File: config.mk
export PLATFORM = asap7
export DESIGN_NAME = serial_add_ctrl
export DESIGN_NICKNAME = d
export VERILOG_FILES = /design/src/rtl/serial_add_pkg.sv /design/src/rtl/full_adder.sv /design/src/rtl/serial_add_ctrl.sv
export SDC_FILE = /design/constraint.sdc
export NUM_CORES = 1
export LEC_CHECK = 0
export BUFFER_PORTS_ARGS = -buffer_cell BUFx2_ASAP7_75t_R
export CORE_ASPECT_RATIO = 0.8
export CORE_MARGIN = 1
export CORE_UTILIZATION = 60
export CORNER = WC
export CTS_CLUSTER_DIAMETER = 50
export DETAILED_ROUTE_END_ITERATION = 10
export HOLD_SLACK_MARGIN = 10.0
export PLACE_DENSITY = 0.86
export SYNTH_ARGS = -nofsm -noshare
export SYNTH_HDL_FRONTEND = slang
export SYNTH_SLANG_ARGS = --single-unit
export TNS_END_PERCENT = 100
File: constraint.sdc
# times in ps, capacitances in fF
create_clock -name clk -period 510 [get_ports clk]
set_input_delay 102 -clock clk [delete_from_list [all_inputs] [get_ports clk]]
set_output_delay 102 -clock clk [all_outputs]
set_load 5 [all_outputs]
File: src/rtl/serial_add_pkg.sv
// ---------------------------------------------------------------------------
// serial_add_pkg
// Shared definitions for the bit-serial adder controller.
//   DEFAULT_WIDTH : default operand/result width in bits
//   state_t       : controller state encoding (IDLE, RUN, DONE)
// ---------------------------------------------------------------------------
package serial_add_pkg;

   localparam int DEFAULT_WIDTH = 8;

   typedef enum logic [1:0] {
      IDLE = 2'd0,
      RUN  = 2'd1,
      DONE = 2'd2
   } state_t;

endpackage

File: src/rtl/full_adder.sv
// ---------------------------------------------------------------------------
// full_adder
// Single-bit full adder cell.
//   a, b, c : input bits (c is the carry-in)
//   sum     : a ^ b ^ c
//   carry   : carry-out
// ---------------------------------------------------------------------------
module full_adder (
   input  logic a,
   input  logic b,
   input  logic c,
   output logic sum,
   output logic carry
);

   assign sum   = a ^ b ^ c;
   assign carry = (a & b) | (c & (a ^ b));

endmodule

File: src/rtl/serial_add_ctrl.sv
// ---------------------------------------------------------------------------
// serial_add_ctrl
// Bit-serial adder: computes a + b + cin one bit per clock, LSB first,
// through a single full_adder cell.
//
// Ports
//   clk, rst_n          : clock, asynchronous active-low reset
//   in_valid / in_ready : operand handshake (a, b, cin)
//   out_valid/out_ready : result handshake (sum, cout)
//   busy                : high whenever the controller is not in IDLE
//   dbg_state           : current FSM state encoding, for observation only
//
// Handshake: a transfer happens on a rising edge where valid and ready are
// both high. in_ready/out_valid/busy are decoded from the registered state
// only, so neither depends combinationally on in_valid or out_ready. A
// producer may hold valid while ready is low; nothing is lost or repeated.
//
// Timing: operands accepted on edge k appear with out_valid after edge
// k+WIDTH. The result is held in DONE until out_ready is sampled high, and
// sum/cout then stay visible in IDLE until the next accept clears them.
// ---------------------------------------------------------------------------
module serial_add_ctrl
   import serial_add_pkg::*;
#(
   parameter int WIDTH = DEFAULT_WIDTH
) (
   input  logic             clk,
   input  logic             rst_n,
   input  logic             in_valid,
   output logic             in_ready,
   input  logic [WIDTH-1:0] a,
   input  logic [WIDTH-1:0] b,
   input  logic             cin,
   output logic             out_valid,
   input  logic             out_ready,
   output logic [WIDTH-1:0] sum,
   output logic             cout,
   output logic             busy,
   output logic [1:0]       dbg_state
);

   localparam int CNT_W = $clog2(WIDTH + 1);
   localparam logic [CNT_W-1:0] LAST_BIT = CNT_W'(WIDTH - 1);

   state_t           state_q,     state_d;
   logic [WIDTH-1:0] a_q,         a_d;
   logic [WIDTH-1:0] b_q,         b_d;
   logic [WIDTH-1:0] sum_q,       sum_d;
   logic             carry_q,     carry_d;
   logic             cout_q,      cout_d;
   logic [CNT_W-1:0] cnt_q,       cnt_d;
   logic             in_ready_q,  in_ready_d;
   logic             out_valid_q, out_valid_d;
   logic             busy_q,      busy_d;

   logic             fa_sum;
   logic             fa_carry;
   logic [WIDTH:0]   sum_shift;

   full_adder u_fa (
      .a     (a_q[0]),
      .b     (b_q[0]),
      .c     (carry_q),
      .sum   (fa_sum),
      .carry (fa_carry)
   );

   // New sum bit enters at the MSB; after WIDTH shifts bit 0 lands at LSB.
   // Built as a WIDTH+1 vector so the slice stays legal for WIDTH=1.
   assign sum_shift = {fa_sum, sum_q};

   always_comb begin
      state_d = state_q;
      a_d     = a_q;
      b_d     = b_q;
      sum_d   = sum_q;
      carry_d = carry_q;
      cout_d  = cout_q;
      cnt_d   = cnt_q;

      case (state_q)
         IDLE: begin
            if (in_valid) begin
               a_d     = a;
               b_d     = b;
               carry_d = cin;
               cnt_d   = '0;
               sum_d   = '0;
               cout_d  = 1'b0;
               state_d = RUN;
            end
         end
         RUN: begin
            sum_d   = sum_shift[WIDTH:1];
            a_d     = a_q >> 1;
            b_d     = b_q >> 1;
            carry_d = fa_carry;
            cnt_d   = cnt_q + CNT_W'(1);
            if (cnt_q == LAST_BIT) begin
               cout_d  = fa_carry;
               state_d = DONE;
            end
         end
         DONE: begin
            if (out_ready) begin
               state_d = IDLE;
            end
         end
         default: begin
            state_d = IDLE;
         end
      endcase

      // Handshake outputs are registered decodes of the next state.
      in_ready_d  = (state_d == IDLE);
      out_valid_d = (state_d == DONE);
      busy_d      = (state_d != IDLE);
   end

   always_ff @(posedge clk or negedge rst_n) begin
      if (!rst_n) begin
         state_q     <= IDLE;
         a_q         <= '0;
         b_q         <= '0;
         sum_q       <= '0;
         carry_q     <= 1'b0;
         cout_q      <= 1'b0;
         cnt_q       <= '0;
         in_ready_q  <= 1'b1;
         out_valid_q <= 1'b0;
         busy_q      <= 1'b0;
      end else begin
         state_q     <= state_d;
         a_q         <= a_d;
         b_q         <= b_d;
         sum_q       <= sum_d;
         carry_q     <= carry_d;
         cout_q      <= cout_d;
         cnt_q       <= cnt_d;
         in_ready_q  <= in_ready_d;
         out_valid_q <= out_valid_d;
         busy_q      <= busy_d;
      end
   end

   assign in_ready  = in_ready_q;
   assign out_valid = out_valid_q;
   assign busy      = busy_q;
   assign sum       = sum_q;
   assign cout      = cout_q;
   assign dbg_state = state_q;

endmodule

After elaboration in Yosys (flattened, before gate mapping):

Index checks and enable logic that the tools add are counted.

* register bits: 35
* output and inout bits: 14

* add/subtract/negate cells: 1
* eq/ne operators: 6
* mux-type cells: 17
* bitwise gates (word level): 5
* reductions and logical operators: 6

Operators with widths (number)
* $pmux 8 s2: 3
* $mux 8: 3
* $pmux 4 s2: 1
* $mux 2: 3
* $pmux 2 s3: 1
* $add 4x1->4 const B: 1
* $eq 2x2->1 const B: 2
* $eq 4x3->1 const B: 1
* $logic_not 2->1: 2
* $mux 4: 1
* $ne 2x2->1 const B: 2
* $pmux 1 s2: 2
* $reduce_bool 2->1: 2
* $mux 1: 3
* $reduce_and 3->1: 1
* $and 1x1->1: 2
* $eq 2x1->1 const B: 1
* $reduce_and 2->1: 1
* $xor 1x1->1: 2
* $or 1x1->1: 1

Depth between registers and ports, before layout:

Gate-level depths: netlist of run 1.

* word-level depth: 5
* gate-level depth with buffers: 6
* mapped depth without buffers: 5

Cells and area by module:

From an unflattened synthesis of run 1, not the netlist that was laid out.

* cell total of the unflattened synthesis: 178
* area, all modules: 25.675 µm²

Modules (own cells, without submodules)
* serial_add_ctrl: instances 1, cells an instance 175, area an instance 25.325 µm²
* full_adder: instances 1, cells an instance 3, area an instance 0.350 µm²

Worst setup path after synthesis of run 1:

OpenSTA, ideal clock, no wires.

* path kind: register -> register
* start: register out_valid (netlist name)
* end: register b_q[0]
* library setup time: 37.1 ps
* arrival: 290.1 ps
* data required time: 472.9 ps
* slack: 182.8 ps
* stages on the path, launching flop included: 6
* clock period less this slack: 327.2 ps
* path through: DFFASRHQNx1 -> BUFx12f -> AND2x2 -> BUFx3 -> OA211x2 -> AOI21x1

RTL lines
* end signal: assignment: line serial_add_ctrl.sv:124 `b_q <= '0;`
* end signal: assignment: line serial_add_ctrl.sv:135 `b_q <= b_d;`
* end: declaration: line serial_add_ctrl.sv:47 `logic [WIDTH-1:0] b_q, b_d;`

Final worst setup path of run 1:

* start: register out_valid_q, in the netlist out_valid
* end: output port out_valid

RTL lines
* start: declaration: line serial_add_ctrl.sv:53 `logic out_valid_q, out_valid_d;`
* start signal: assignment: line serial_add_ctrl.sv:141 `out_valid_q <= out_valid_d;`
* end: declaration: line serial_add_ctrl.sv:34 `output logic out_valid,`

No word-level cell between the ends.

==> impl_results.md, run 1 <==
- Status: complete, no violations
- Setup bufs post-CTS: 0
- Hold buffers post-CTS: 0
- Netlist cell types: 24
- TritonCTS Buffers: 5
- Xor and xnor area share after synthesis: 0%
- Starting Density: between 60% and 70%
- Critical Path AT: roughly 330 ps
- Final Setup Violations: 0
- Register share of total power: between 30% and 40%
- Rel. slew slack: 30.99%
- Cell Area, Placed: 28.85 um2
- Vias: about 1,700
- Ports: 35
- Final period utilization: 84.10%
- First-pass GRT wire length: around 670 um
- Clk root buf: BUFx2
- Kind of critical path: register to output pin
- GPL Wtd Cong: about 0.5
- WL M4: ~45 um
- DIE WIDTH: slightly above 9 um
- Fmax: roughly 2300 MHz
- Worst slew pin tran: about 220 ps
- CP max FO: 19
- Switching share of power: between 30% and 40%
- Total wire length: between 400 and 500 um
- Adder-cell area share of the yosys netlist: less than 1%
- Die height: roughly 7.8 um
- Share of post-route cells with drive strength above 1: between 20% and 30%
- Max clock buf depth: 2
- Residual DRC: 0
- Leakage power figure: about 240 nW
- Worst skew pair latency: 73 ps
- Clk_skew: 6.078 ps
- Clock transition at path regs: 43 ps
- Internal power: roughly 0.00019 W
- Vias in the first global route: roughly 1,600
- Compound-Gate Fraction of Synth Area: 24.32%
- M2 Wirelength: ~150 um
- Avg Cell Area, Syn: approximately 0.14 um2
- Peak supply drop: between 3 and 4 mV
- TritonCTS clock tree: built
- Cell count after synthesis: ~180
- Clock power share: approximately 9%
- Logic pwr share: a little over half
- Simple-Gate Fraction of Synth Area: 8.562%
- Startpoint types: register
- Crit. End Element: output pin
- First-pass detailed-route iteration total: 2
- Die footprint: around 73 um2
- Layout overhead on the synthesized area: 14.95%
- Yosys reg bits: 34
- Post-cts sizing count: 0
- CTS HTree Levels: 2
- Post-DR wirelength/cell: 1.484 um
- DRT iter0 DRCs: 50
- Slew Limit Fails: 0
- Hold path start: a[7]
- Switch Pwr: between 0.0001 and 0.00015 W
- Unrepaired setup endpoints after global routing: false
- Vias per Instance: approximately 6.3
- Clk sink count: 34
- Post-route ant nets: 0
- M3 wire length: 189 um
- Final min period: between 400 and 500 ps
- Reg2reg start: out_valid
- DP HPWL: ~300 um
- CP Cell Sequence: INVx8 > BUFx2
- Setup TNS: 0 ps
- Core footprint: 41.03 um2
- Largest net degree at the start of global routing: 35
- Min-delay worst type: input pin to register
- Worst EP required: roughly 410 ps
- Fin nets: 255
- CP max stage cell: DFFASRHQNx1
- Seq/Total Area, Yosys: between 50% and 60%
- Final Hold Viols: 0
- CP max stage delay: 153 ps
- Total GRT Usage: under 10%
- Power density cells: approximately 11,000 mW/mm2
- PortBufs: 34
- CP startpoint: out_valid
- Yosys warns: 1
- Ant. Diodes: 0
- FP Rows: 21
- Synth Cell Area: 25.54 um2
- Fin area: 29.36 um2
- Filler cells: 216
- Number of max-cap violations: 0
- Largest family of logic cells by synthesized area: compound AO/OA/AOI/OAI gates
- Gr ovfl total: 0
## cell families (layout without fill, tap and decap cells)
family | after synthesis | in the layout
adder cells (fa/ha/maj) | 1 | 1
flip-flops | 34 | 34
other | 1 | 34
AND/OR/NAND/NOR | 25 | 25
AO/OA/AOI/OAI | 54 | 54
buffers and inverters | 64 | 85
## power by group through the flow
stage / clock, W / combinational (W) / sequential (W)
final: 0.0000284 / 0.000165 / 0.000118
after global routing: 0.0000308 / 0.000173 / 0.000119
after CTS: 0.0000289 / 0.000165 / 0.000117
after detailed placement: 0 / 0.000165 / 0.000119
after global placement: 0 / 0.000163 / 0.000119
after floorplan: 0 / 0.000160 / 0.000116
## critical path: cells and delay by family, from the launching register on
family                 cells  cell delay (ps)
buffers and inverters      2               95
flip-flops                 1              153
## synthesized netlist by cell type
| cell | count | area, um2 |
|---|---|---|
| OR2x2 | 1 | 0.08748 |
| AO22x1 | 1 | 0.1312 |
| BUFx2 | 18 | 1.312 |
| AND2x2 | 2 | 0.1750 |
| OR3x1 | 16 | 1.400 |
| NAND2x1 | 1 | 0.08748 |
| NOR2x1 | 1 | 0.08748 |
| INVx1 | 39 | 1.706 |
| OA22x2 | 1 | 0.1458 |
| AO32x1 | 11 | 1.283 |
| AO221x1 | 1 | 0.1458 |
| FAx1 | 1 | 0.2041 |
| BUFx12f | 2 | 0.5249 |
| OA21x2 | 3 | 0.3062 |
| AOI21x1 | 15 | 1.750 |
| TIEHIx1 | 1 | 0.04374 |
| AND3x1 | 4 | 0.3499 |
| INVx2 | 1 | 0.05832 |
| DFFASRHQNx1 | 34 | 12.89 |
| OAI21x1 | 3 | 0.3499 |
| BUFx3 | 3 | 0.2624 |
| INVx8 | 1 | 0.1458 |
| AO21x1 | 4 | 0.3499 |
| OA211x2 | 15 | 1.750 |
## stage by stage
step                total power (W)  util (%)  hold WS, ps  instances  setup WS (ps)
floorplan                 0.0002758         -        59.16        212          182.8
global placement          0.0002817     70.33        81.88        268          143.3
detailed placement        0.0002839     70.33        82.77        268          141.3
finish                    0.0003111     71.57        56.72        275          81.11
CTS                       0.0003112     71.57        55.94        275          82.83
global route              0.0003222     71.57        51.90        275          70.26
## area by class of cell
type | instances | area, um2 | share of cell area [%]
sequential | 34 | 12.89 | 43.89
multi-input combinational | 80 | 8.602 | 29.29
timing repair buffer | 37 | 2.741 | 9.335
inverter | 41 | 1.910 | 6.504
tie | 34 | 1.487 | 5.065
tap | 42 | 1.225 | 4.171
clock buffer | 7 | 0.5103 | 1.738
## layout by cell type, fill, tap and decap left out
| master | synthesis | final |
|---|---|---|
| NAND2x1 | 1 | 1 |
| AND2x2 | 2 | 2 |
| FAx1 | 1 | 1 |
| OR2x2 | 1 | 1 |
| OA22x2 | 1 | 1 |
| AO22x1 | 1 | 1 |
| OA211x2 | 15 | 15 |
| DFFASRHQNx1 | 34 | 34 |
| AND3x1 | 4 | 4 |
| INVx8 | 1 | 1 |
| AOI21x1 | 15 | 15 |
| BUFx5 | 0 | 1 |
| OR3x1 | 16 | 16 |
| OAI21x1 | 3 | 3 |
| AO32x1 | 11 | 11 |
| BUFx2 | 18 | 43 |
| TIEHIx1 | 1 | 34 |
| INVx1 | 39 | 39 |
| AO21x1 | 4 | 4 |
| NOR2x1 | 1 | 1 |
| OA21x2 | 3 | 3 |
| AO221x1 | 1 | 1 |
| INVx2 | 1 | 1 |
## registers in the layout, indices dropped and copies added, names as in the netlist
| register | cells |
|---|---|
| a_q | 8 |
| b_q | 8 |
| busy | 1 |
| carry_q | 1 |
| cnt_q | 4 |
| cout | 1 |
| dbg_state | 1 |
| in_ready | 1 |
| out_valid | 1 |
| sum | 8 |
## worst paths after layout
kind                                  end  slack (ps)  cells after the start
max in group asynchronous        in_ready         349                      1
worst min-delay path               a_q[7]          57                      2
worst max-delay path            out_valid          81                      2
min in group asynchronous          sum[0]          62                      1
worst max register to register   cnt_q[3]         130                      3
worst min register to register     a_q[1]          81                      1
## routing by layer
layer	GRT usage, %	share of wire [%]	vias up
M6	0	0	0
M5	3.244	6.6	0
M4	2.673	11	33
M1	-	-	657
M2	16.61	36	911
M3	13.26	46	131
M7	0	0	-
Power figures use the tool's default switching activity.
==> run 2: changes to the inputs <==
ABC_AREA = 1   (was default)
CORE_UTILIZATION = 56   (was 60)
PLACE_DENSITY = 0.81   (was 0.86)
clock period = 400 ps   (was 510 ps; I/O delays follow)
==> run 2 against run 1 <==
Effect of this change: cell count rose by 1.8%; clock power rose by 44%; first-iteration DRC count fell by 14%; total power rose by 34%; critical path depth rose by 5; sequential power rose by 29%; via count fell by 0.12%.
==> impl_results.md, run 2 <==
- Die height: 8.011 um (+2.2%)
- Synth Cell Area: 25.30 um2 (-0.97%)
- Switching share of power: 44.12% (+4.6 points)
- Area leader, netlist: DFFASRHQNx1
- Worst setup path endpoint: busy
- CP max FO: 17 (-2)
- Yosys warns: 1 (unchanged)
- Fin nets: 261 (+2.4%)
- Max clock buf depth: 2 (unchanged)
- Ant. Diodes: 0 (unchanged)
- Vias: 1,730 (-0.12%)
- Grt M4 use: 3.096% (+0.42 points)
- Final Setup Violations: 0 (unchanged)
- Fmax: between 2000 and 3000 MHz
- Setup TNS: 0 ps (unchanged)
- FP Rows: 21 (unchanged)
- Final period utilization: a little over nine tenths
- Final worst slack: 19.33 ps (-61.78 ps)
- Worst EP required: 449 ps (+41 ps)
- Power density cells: 13,500 mW/mm2 (+27%)
- GPL Wtd Cong: 0.5211 (+4.1%)
- CTS HTree Levels: 2 (unchanged)
- First-pass detailed-route iteration total: 2 (unchanged)
- Logic pwr share: 53.8% (+0.7 points)
- Ports: 35 (unchanged)
- Synth top area cells: DFFASRHQNx1, AO21x1, AOI21x1
- TritonCTS Buffers: 5 (unchanged)
- Reg2reg end: busy
- Total wire length: 453 um (+11%)
- Gr ovfl total: 0 (unchanged)
- Final Util: 73.05% (+1.5 points)
- Post-DR wirelength/cell: 1.618 um (+9.0%)
- Rel. slew slack: 51.89% (+21 points)
- Count leader, synth: DFFASRHQNx1
- DRT iter0 DRCs: 43 (-14%)
- Peak supply drop: 4.876 mV (+38%)
- Clk root buf: BUFx2
- Largest net degree at the start of global routing: 23 (-34%)
- Layout overhead on the synthesized area: 22.02%
- Post-route ant nets: 0 (unchanged)
- Total GRT Usage: 7.978% (+0.78 points)
- Worst slew pin tran: 153.9 ps (-66.88 ps)
- Vias in the first global route: 1,716 (+8.3%)
- First-pass GRT wire length: 781 um (+17%)
- Number of max-cap violations: 0 (unchanged)
- Register share of total power: 36.4% (-1.4 points)
- Most frequent cells in the layout: BUFx2, DFFASRHQNx1, TIEHIx1, AO21x1, INVx1
- PortBufs: 34 (unchanged)
- R2R Setup Slk: 19 ps (-111 ps)
- Unrepaired setup endpoints after global routing: false
- Pre-CTS setup slack: 58.16 ps (-83.11 ps)
- Ys flop type: DFFASRHQNx1
- Gr busiest metal: M2
- Final Hold Viols: 0 (unchanged)
- Clock power share: 9.8% (+0.7 points)
- Final min period: 380.7 ps
- Worst skew pair latency: 75 ps (+2 ps)
- Dpl cells: 273 (+1.9%)
- Netlist cell types: 24 (unchanged)
- GRT M3 Usage: 15.60% (+2.3 points)
- Vias per Instance: 6.179 (-1.9%)
- Yosys reg bits: 34 (unchanged)
- Final cell count without fillers: 280 (+1.8%)
- Clk sink count: 34 (unchanged)
- GR Util M2: 17.36% (+0.75 points)
- Crit. End Element: register
- Cell count after synthesis: 167 (-6.7%)
- Share of post-route cells with drive strength above 1: 26.05% (-3.1 points)
- Leakage power figure: 277.8 nW (+14%)
- Clk_skew: 6.913 ps (+0.8349 ps)
- Startpoint types: register
- Starting Density: 59.87% (-2.4 points)
- Residual DRC: 0 (unchanged)
- Clock transition at path regs: 46 ps (+3 ps)
- Status: complete, no violations
- Synth async-reset ratio: 100.0% (unchanged)
- Slew Limit Fails: 0 (unchanged)
- Commonest non-fill, non-tap cell in the layout: BUFx2
- Reg2reg path depth: 7 (+4)
- TritonCTS clock tree: built
- Kind of critical path: register to register
- CP startpoint: dbg_state[0]
- Min-delay worst type: input pin to async pin
- Switch Pwr: 0.0001838 W (+49%)
- Critical Path AT: 430 ps (+103 ps)
- Seq/Total Area, Yosys: 50.95% (+0.49 points)
- DIE WIDTH: 9.514 um (+2.4%)
- Internal power: 0.0002325 W (+24%)
- Die footprint: 76.22 um2 (+4.7%)
- Avg Cell Area, Syn: 0.1515 um2 (+6.1%)
- Synth top area share: 50.95% (+0.49 points)
- Commonest cells post-synth: DFFASRHQNx1, AO21x1, INVx1
- Core footprint: 42.25 um2 (+3.0%)
- Reg2reg start: dbg_state[0]
- DP HPWL: 353.9 um (+18%)
## run 2: cell count changes after synthesis, sizes merged, moves of 13 or more
cell,before,now
AO21,4,25
NOR2,1,18
INV,41,25
OA211,15,0
BUF,23,10
OR3,16,3
## run 2: worst min-delay path by stage
stage          endpoint  slack, ps  cells past startpoint     from
2_1_floorplan  in_ready         37                      0    rst_n
3_3_place_gp    carry_q         82                      1  carry_q
3_5_place_dp     sum[7]         85                      1   sum[7]
4_1_cts          a_q[6]         20                      1    rst_n
5_1_grt          a_q[5]         16                      1    rst_n
6_report         a_q[5]         17                      1    rst_n
## run 2: cells by family (layout without fill, tap and decap cells)
kind of cell | after synthesis | count (layout) | share of synthesized area, %
AO/OA/AOI/OAI | 59 | 59 | 24.96
adder cells (fa/ha/maj) | 1 | 1 | 0.8069
buffers and inverters | 35 | 73 | 8.646
flip-flops | 34 | 34 | 50.95
other | 1 | 34 | 0.1729
AND/OR/NAND/NOR | 37 | 37 | 14.47
## run 2: layout make-up
| class | instances | area [um2] |
|---|---|---|
| timing repair buffer | 42 | 3.281 |
| inverter | 25 | 1.268 |
| clock buffer | 6 | 0.5395 |
| fill | 232 | 11.39 |
| tie | 34 | 1.487 |
| sequential | 34 | 12.89 |
| tap | 42 | 1.225 |
| multi-input combinational | 97 | 10.18 |
## run 2: per-stage QoR
stage	cell area [um2]	power, W	hold WS [ps]
final	30.87	0.0004166	16.64
after global routing	30.87	0.0004318	16.49
after CTS	30.85	0.0004175	20.19
after detailed placement	30.22	0.0003773	84.62
after global placement	30.22	0.0003706	82.33
after floorplan	26.74	0.0003417	37.16
## run 2: power by group through the flow
stage | Combinational, W | Clock [W] | Sequential (W)
2_1_floorplan | 0.000191 | 0 | 0.000151
3_3_place_gp | 0.000217 | 0 | 0.000154
3_5_place_dp | 0.000223 | 0 | 0.000155
4_1_cts | 0.000225 | 0.0000409 | 0.000152
5_1_grt | 0.000235 | 0.0000437 | 0.000153
6_report | 0.000224 | 0.0000409 | 0.000152
## run 2: per-layer routing
| layer | wire [um] | vias to the layer above |
|---|---|---|
| M1 | - | 644 |
| M2 | 154 | 939 |
| M3 | 222 | 120 |
| M4 | 52 | 27 |
| M5 | 23 | 0 |
| M6 | 0 | 0 |
| M7 | 0 | - |
## run 2: timing repair
| item | in CTS | in global routing |
|---|---|---|
| gates cloned | 0 | 0 |
| endpoints found under the setup margin | 3 | 2 |
| gates resized for setup | 1 | 1 |
| hold buffers | 0 | 0 |
| setup buffers | 2 | 0 |
## run 2: critical path, cell delays in order, from the launching register on
cell and delay [ps]:
DFFASRHQNx1 115, INVx3 47, NAND2x1 30, INVx2 60, NAND2x2 34, NAND2x2 29
NOR2x2 24, INVx4 12
==> run 3: changes to the inputs <==
MAX_ROUTING_LAYER = M5   (was default)
==> run 3 against run 2 <==
Effect of this change: via count rose by 1.7%; first-iteration DRC count up 23%; sequential share of layout area fell by 0.27 points; total power up 2.5%; cell area up 0.66%; largest cell class unchanged; cell count rose by 0.36%; worst setup slack gained 1.8 ps; die area stayed put; clock power rose by 28%; count of clock-buffer cells in the layout rose by 2; non-clock buffer count down 1.
==> impl_results.md, run 3 (same netlist as run 2, synthesis figures left out) <==
- Final min period: 378.8 ps (-1.846 ps)
- Total GRT Usage: 10.46% (+2.5 points)
- CTS HTree Levels: 2 (unchanged)
- Fin nets: 260 (-0.38%)
- Unrepaired setup endpoints after global routing: false
- Power density cells: 13,750 mW/mm2 (+1.9%)
- Power Total: 0.0004272 W (+2.5%)
- FP Rows: 21 (unchanged)
- Number of max-cap violations: 0 (unchanged)
- Die footprint: 76.22 um2 (unchanged)
- Levels on crit path: 6 (-1)
- DRT iter0 DRCs: 53 (+23%)
- Startpoint types: register
- Kind of critical path: register to register
- Post-route ant nets: 0 (unchanged)
- CP max stage delay: 117 ps (+2 ps)
- Clk sink count: 34 (unchanged)
- GR Util M2: 17.67% (+0.31 points)
- Starting Density: 59.87% (unchanged)
- Ant. Diodes: 0 (unchanged)
- Hold buffers post-CTS: 0 (unchanged)
- Final worst slack: 21.18 ps (+1.846 ps)
- GRT M3 Usage: 15.80% (+0.20 points)
- Buffers and inverters on the worst path: 2 (-1)
- Share of post-route cells with drive strength above 1: 26.36% (+0.31 points)
- Cell Area, Placed: 30.22 um2 (unchanged)
- Gr busiest metal: M2
- Crit-path leading delay family: flip-flops
- Peak supply drop: 4.859 mV (-0.35%)
- Status: complete, no violations
- Reg2reg start: dbg_state[0]
- First-pass detailed-route iteration total: 3 (+1)
- Residual DRC: 0 (unchanged)
- DIE WIDTH: 9.514 um (unchanged)
- Critical Path AT: 429 ps (about the same)
- Max clock buf depth: 2 (unchanged)
- Largest net degree at the start of global routing: 23 (unchanged)
- Die height: 8.011 um (unchanged)
- Cell mode on critical path: NAND2x1
- TritonCTS Buffers: 5 (unchanged)
- Vias: 1,760 (+1.7%)
- Grt M4 use: 2.662% (-0.43 points)
- CP max stage cell: DFFASRHQNx1
- CP startpoint: dbg_state[0]
- CP Cell Sequence: INVx3 > NAND2x1 > BUFx2 > NOR2x1 > OAI21x1 > NAND2x1
- Ports: 35 (unchanged)
- Min-delay worst type: input pin to async pin
- First-pass GRT wire length: 785 um (+0.51%)
- Clock transition at path regs: 48 ps (+2 ps)
- Clk root buf: BUFx2
- Crit. End Element: register
- Vias per Instance: 6.263 (+1.4%)
- Total wire length: 452 um (-0.22%)
- Filler cells: 222 (-4.3%)
- Reg2reg path depth: 6 (-1)
- Worst EP required: 450 ps (about the same)
- Clk_skew: 6.663 ps (-0.2503 ps)
- Slew Limit Fails: 0 (unchanged)
- Pre-CTS setup slack: 56.05 ps (-2.102 ps)
- Fin area: 31.07 um2 (+0.66%)
- CP max FO: 15 (-2)
- Leakage power figure: 281.5 nW (+1.3%)
- Post-DR wirelength/cell: 1.609 um (-0.58%)
- Final Setup Violations: 0 (unchanged)
- Layout overhead on the synthesized area: 22.83%
- GPL Wtd Cong: 0.5833 (+12%)
- Setup TNS: 0 ps (unchanged)
- Worst slew pin tran: 152.0 ps (-1.944 ps)
- Vias in the first global route: 1,739 (+1.3%)
- Worst skew pair latency: 77 ps (+2 ps)
- Most frequent cells in the layout: BUFx2, DFFASRHQNx1, TIEHIx1, AO21x1, INVx1
- Core footprint: 42.25 um2 (unchanged)
- Gr ovfl total: 0 (unchanged)
- PortBufs: 34 (unchanged)
- TritonCTS clock tree: built
- Fmax: 2640 MHz (+0.49%)
- DP HPWL: 351.4 um (-0.71%)
- Final period utilization: 94.71% (-0.46 points)
- Commonest non-fill, non-tap cell in the layout: BUFx2
- Rel. slew slack: 52.50% (+0.61 points)
- Final Hold Viols: 0 (unchanged)
## run 3: path summary, 6_finish.rpt
kind | end | slack (ps)
max | cout | 21
min | a_q[6] | 17
max reg2reg | cout | 21
min reg2reg | carry_q | 82
max in group asynchronous | a_q[0] | 260
min in group clk | a_q[7] | 26
## run 3: per-stage QoR
stage	cells	hold slack, ps	util, %
2_1_floorplan	200	37.16	-
3_3_place_gp	273	82.33	71.53
3_5_place_dp	273	85.38	71.53
4_1_cts	281	18.23	73.50
5_1_grt	281	16.44	73.53
6_report	281	16.66	73.53
## run 3: metal layers
| metal | vias up | wire length, um |
|---|---|---|
| M4 | 29 | 39 |
| M3 | 99 | 224 |
| M5 | 0 | 23 |
| M1 | 644 | - |
| M2 | 988 | 164 |
| M6 | 0 | 0 |
| M7 | - | 0 |
## run 3: report_power, final
part	internal (W)	leakage [nW]	switching (W)
registers	0.000127	77.5	0.0000243
clock network	0.0000266	13.2	0.0000256
logic	0.0000882	191	0.000135
## run 3: area by class of cell
| type | instances | area [um2] | share of cell area [%] |
|---|---|---|---|
| tie cells | 34 | 1.487 | 4.786 |
| multi-input cells | 97 | 10.18 | 32.75 |
| repair buffers | 41 | 3.208 | 10.32 |
| well taps | 42 | 1.225 | 3.942 |
| flip-flops and latches | 34 | 12.89 | 41.48 |
| inverters | 25 | 1.268 | 4.083 |
| clock buffers | 8 | 0.8165 | 2.628 |
## run 3: worst register-to-register path, stage delays in order (launching register included)
cell and delay (ps):
DFFASRHQNx1 117, INVx3 47, NAND2x1 31, BUFx2 61
NOR2x1 47, OAI21x1 27, NAND2x1 23
## run 3: repair_timing
| item | 4_1_cts | 5_1_grt |
|---|---|---|
| pin swaps | 0 | 0 |
| hold endpoints to repair | 0 | 0 |
| gates resized for setup | 1 | 1 |
| setup endpoints to repair | 3 | 2 |
| setup buffers | 1 | 0 |
